<file path="config.mk">
export PLATFORM = asap7
export DESIGN_NAME = multiport_reg_file
export DESIGN_NICKNAME = d
export VERILOG_FILES = /design/src/rtl/multiport_reg_file.sv
export SDC_FILE = /design/constraint.sdc
export NUM_CORES = 2
export LEC_CHECK = 0
export ABC_AREA = 0
export ABC_CLOCK_PERIOD_IN_PS = 480
export BUFFER_PORTS_ARGS = -buffer_cell BUFx2_ASAP7_75t_R
export CAP_MARGIN = 20
export CORE_MARGIN = 0.5
export CORE_UTILIZATION = 40
export CORNER = WC
export DETAILED_ROUTE_END_ITERATION = 12
export PLACE_DENSITY = 0.61
export SLEW_MARGIN = 25
export SYNTH_ARGS = -nofsm -noshare
export SYNTH_HDL_FRONTEND = slang
export SYNTH_SLANG_ARGS = --single-unit
</file>
<file path="constraint.sdc">
# times in ps, capacitances in fF
create_clock -name clk -period 480 [get_ports clk]
set_input_delay 24 -clock clk [delete_from_list [all_inputs] [get_ports clk]]
set_output_delay 24 -clock clk [all_outputs]
set_load 3 [all_outputs]
</file>
<file path="src/rtl/multiport_reg_file.sv">
// multiport_reg_file: parametrised register file with NUM_RD combinational
// read ports, two prioritised write ports, optional write-to-read bypass and
// a clear sequencer that zeroes every entry after reset or on clearReq.
module multiport_reg_file #(
  parameter int DATA_W   = 32,
  parameter int DEPTH    = 32,
  parameter int NUM_RD   = 2,
  parameter int ZERO_REG = 1,
  parameter int BYPASS   = 1
) (
  input  logic                       clk,
  input  logic                       rst_n,
  input  logic                       clearReq,
  input  logic [NUM_RD*$clog2(DEPTH)-1:0] readAddr,
  output logic [NUM_RD*DATA_W-1:0]   readData,
  input  logic                       wrEn0,
  input  logic [$clog2(DEPTH)-1:0]   wrAddr0,
  input  logic [DATA_W-1:0]          wrData0,
  input  logic                       wrEn1,
  input  logic [$clog2(DEPTH)-1:0]   wrAddr1,
  input  logic [DATA_W-1:0]          wrData1,
  output logic                       ready
);

  localparam int ADDR_W = $clog2(DEPTH);

  localparam logic [0:0] CLEAR = 1'b0;
  localparam logic [0:0] RUN   = 1'b1;

  logic [0:0]        state;
  logic [ADDR_W-1:0] clrPtr;
  logic [DATA_W-1:0] mem [DEPTH];

  logic wrOk0;
  logic wrOk1;

  // Write qualification: only in RUN, and never into a hard-wired zero entry.
  always_comb begin
    wrOk0 = 1'b0;
    wrOk1 = 1'b0;
    if (state == RUN) begin
      wrOk0 = wrEn0 && !((ZERO_REG != 0) && (wrAddr0 == '0));
      wrOk1 = wrEn1 && !((ZERO_REG != 0) && (wrAddr1 == '0));
    end
  end

  // Sequencer: sweep every entry once in CLEAR, then serve traffic in RUN.
  always_ff @(posedge clk or negedge rst_n) begin
    if (!rst_n) begin
      state  <= CLEAR;
      clrPtr <= '0;
    end else if (state == CLEAR) begin
      if (clrPtr == ADDR_W'(DEPTH - 1)) begin
        state  <= RUN;
        clrPtr <= '0;
      end else begin
        clrPtr <= clrPtr + 1'b1;
      end
    end else if (clearReq) begin
      state  <= CLEAR;
      clrPtr <= '0;
    end
  end

  // Storage update: sweep zeroes one entry per cycle; port 1 is applied last so it wins.
  always_ff @(posedge clk) begin
    if (state == CLEAR) begin
      mem[clrPtr] <= '0;
    end else begin
      if (wrOk0) mem[wrAddr0] <= wrData0;
      if (wrOk1) mem[wrAddr1] <= wrData1;
    end
  end

  // Read ports: zero while clearing, zero for entry 0, else bypass or stored value.
  always_comb begin
    readData = '0;
    for (int i = 0; i < NUM_RD; i++) begin
      if (state == RUN) begin
        if ((ZERO_REG != 0) && (readAddr[i*ADDR_W +: ADDR_W] == '0)) begin
          readData[i*DATA_W +: DATA_W] = '0;
        end else if ((BYPASS != 0) && wrEn1 && (wrAddr1 == readAddr[i*ADDR_W +: ADDR_W])) begin
          readData[i*DATA_W +: DATA_W] = wrData1;
        end else if ((BYPASS != 0) && wrEn0 && (wrAddr0 == readAddr[i*ADDR_W +: ADDR_W])) begin
          readData[i*DATA_W +: DATA_W] = wrData0;
        end else begin
          readData[i*DATA_W +: DATA_W] = mem[readAddr[i*ADDR_W +: ADDR_W]];
        end
      end
    end
  end

  assign ready = (state == RUN);

endmodule

</file>
==> impl_metrics.json <==
{
  "run_status": "finished, violations left",
  "failed_checks": "negative setup slack",
  "floorplan.die.height_um": 53.20,
  "synth.top_cell.area_share": 0.2740,
  "fp.dieArea_um2": 2830,
  "globalRoute.totalOverflow": 0,
  "finalHoldViolations": 0,
  "fin_skew_ps": 12.81,
  "initial_core_util": 0.4013,
  "synthCells": 9524,
  "via_density_per_instance": 9.358,
  "worst_r2r_startpoint": "ready",
  "antenna_cells_inserted": 0,
  "setup_violations": 1082,
  "post_synth_num_cell_types": 42,
  "maximum_capacitance_violations": 0,
  "placement_rows": 193,
  "pin_count_of_the_biggest_net_entering_global_routing": 52,
  "synth_area_per_cell_um2": 0.1144,
  "final_nets": 10140,
  "firstDrtPassIters": 6,
  "maxSlewViolCount": 0,
  "rsz_0062_raised_after_global_routing": "yes",
  "area_growth_pct": 15.32,
  "power.sequential.fraction": 0.393,
  "detailedPlacementHpwl_um": 27750,
  "arrival_worst_endpoint_ps": 581,
  "vias_in_the_first_global_route": 80390,
  "critPathLaunch": "readAddr[6]",
  "relative_contribution_of_the_clock_network_to_total_power": 0.190,
  "minimum_clock_period_ps": 605.3,
  "max-slew-margin-rel": 0.2365,
  "grt_first_pass_wirelength_um": 55270,
  "fp.dieW_um": 53.20,
  "htree_num_levels": 3,
  "clock_latency_ps": 136,
  "number_of_flip_flops_and_latches_in_the_synthesized_netlist": 1030,
  "synth_area_um2": 1090,
  "max_slew.worst_pin.slew_ps": 244.3,
  "ys_seq_area_frac": 0.2761,
  "yosys.area.top_type": "DFFHQNx1_ASAP7_75t_R",
  "fill_cells": 13450,
  "top_level_ports": 154,
  "drtAntennaViolNets": 0,
  "synth.most_common_cell": "NAND2x1_ASAP7_75t_R",
  "cts-root-to-sink-buffers": 3,
  "drtIter0Drc": 2567,
  "numCtsBuffers": 68,
  "hold-worst-slack_ps": 12.90,
  "synth_top_flop_cell": "DFFHQNx1_ASAP7_75t_R",
  "achievable_freq_ghz": 1.652,
  "port-buffer-count": 153,
  "hold_start": "wrData1[25]",
  "pwr-share-comb": 0.417,
  "ir_worst_vdd_uv": 4221,
  "routedWlPerCell_um": 4.041,
  "ws_path_type": "input pin to output port",
  "net_sw_frac": 0.3277,
  "setup_slack_ps": -125.3,
  "placement.setup.worst_slack_ps": -104.6,
  "fraction_of_layout_instances_using_a_drive_strength_above_1": 0.4188,
  "worst-endpoint-required_ps": 456,
  "cts.reportedPaths.clkPinSlew_ps": 21,
  "timing.critical_path.fanout_max": 27,
  "critical_path.endpoint_type": "output port",
  "startpoint_type": "input pin",
  "period_utilization_post_route": 1.261,
  "global_route.usage.total": 0.1656,
  "routed_wirelength_um": 43160,
  "internal_power_mw": 7.817,
  "clk_root_buffer_cell": "BUFx16f_ASAP7_75t_R",
  "cell_types_with_the_highest_counts_after_synthesis": "NAND2x1_ASAP7_75t_R (1842), OA211x2_ASAP7_75t_R (1087), AO21x1_ASAP7_75t_R (1045)",
  "vias": 99940,
  "synth-async-reset-ratio": 0.005825,
  "power_switching_mw": 3.819,
  "clock_tree_from_tritoncts": "built",
  "p_per_area_nw_per_um2": 9274,
  "coreArea_um2": 2715,
  "cts_sinks": 1030,
  "holdCritPathClass": "input pin to register",
  "p_leak_nw": 19060,
  "routability_cong": 0.6405,
  "remaining_drc_errors": 0,
  "synth-warning-count": 1,
  "netlist_top_cells_area": "DFFHQNx1_ASAP7_75t_R (27%), NAND2x1_ASAP7_75t_R (15%), OA211x2_ASAP7_75t_R (12%)"
}
==> flip-flops by register name, summed over array words and instances, names as in the netlist <==
name	count
mem	1024
clrPtr	5
ready	1
==> layout by cell type, fill, tap and decap left out, drive strengths merged, types with 34 or more instances in the layout <==
cell,count
AOI21,270
AO32,34
INV,553
OA211,1087
OR4,133
AO221,127
DFFHQN,1024
BUF,1698
OA22,63
AO21,1048
NAND2,1842
NOR2,1010
OA21,959
==> critical path, stage by stage <==
cell                 delay, ps
BUFx4_ASAP7_75t_R           54
BUFx4f_ASAP7_75t_R          50
BUFx6f_ASAP7_75t_R          36
OA211x2_ASAP7_75t_R         98
OA21x2_ASAP7_75t_R          39
OR4x1_ASAP7_75t_R           54
AO21x2_ASAP7_75t_R          47
AO32x1_ASAP7_75t_R          70
BUFx3_ASAP7_75t_R           47
==> power by group through the flow <==
stage	clock network [mW]	logic [mW]	registers (mW)
after global routing	2.26	5.01	4.63
after CTS	2.20	4.52	4.54
after global placement	0	4.19	4.63
after floorplan	0	3.59	4.53
final	2.21	4.86	4.58
after detailed placement	0	4.23	4.64
==> repair_timing <==
action | CTS | global route
setup endpoints to repair | 1053 | 1088
resized for setup | 400 | 400
setup buffers | 213 | 117
hold buffers | 45 | 3
cloned | 37 | 52
hold endpoints to repair | 176 | 19
pin swaps | 242 | 154
==> path summary, 6_finish.rpt <==
kind,slack (ps),end,cells after the start
hold / removal,13,mem[2][25],5
max in group asynchronous,425,clrPtr[0],7
min in group asynchronous,25,clrPtr[1],7
hold reg to reg,78,mem[12][29],1
setup reg to reg,-110,mem[24][13],11
setup / recovery,-125,readData[37],9
==> cells by family (layout without fill, tap and decap cells) <==
logic type / Yosys count / count (layout) / synth area share
compound gates: 3720 / 3720 / 0.3709
simple gates: 3073 / 3073 / 0.2490
buf+inv: 1684 / 2254 / 0.1015
flops: 1030 / 1030 / 0.2761
xor+xnor: 16 / 16 / 0.002355
other cells: 1 / 6 / 0.00004014
==> routing by layer <==
layer | up-vias | global-route usage | wire, µm
M5 | 58 | 0.03841 | 1720
M3 | 9650 | 0.3391 | 20690
M7 | - | 0.001339 | 52
M4 | 1115 | 0.06194 | 7322
M1 | 33710 | - | -
M6 | 10 | 0.0001968 | 35
M2 | 55400 | 0.3659 | 13350
==> layout make-up <==
type	instances	area [µm²]	share of cell area
tie	6	0.2624	0.0002088
sequential	1030	300.9	0.2394
inverter	541	24.03	0.01912
multi-input combinational	6809	692.3	0.5509
tap	581	16.94	0.01348
clock buffer	107	37.72	0.03001
timing repair buffer	1591	182.6	0.1453
clock inverter	15	2.027	0.001613
==> metrics by stage <==
step           TNS, ps  instances  instance area, µm²  total power, mW  utilization
2_1_floorplan    -2004       9529                1096            8.129            -
3_3_place_gp    -45351      10090                1140            8.819       0.4197
3_5_place_dp    -48756      10100                1140            8.863       0.4200
4_1_cts         -63929      10510                1220            11.26       0.4494
5_1_grt         -80575      10680                1257            11.90       0.4628
6_report        -72228      10680                1257            11.66       0.4628
Note: power is estimated with default switching activity, not from simulation.
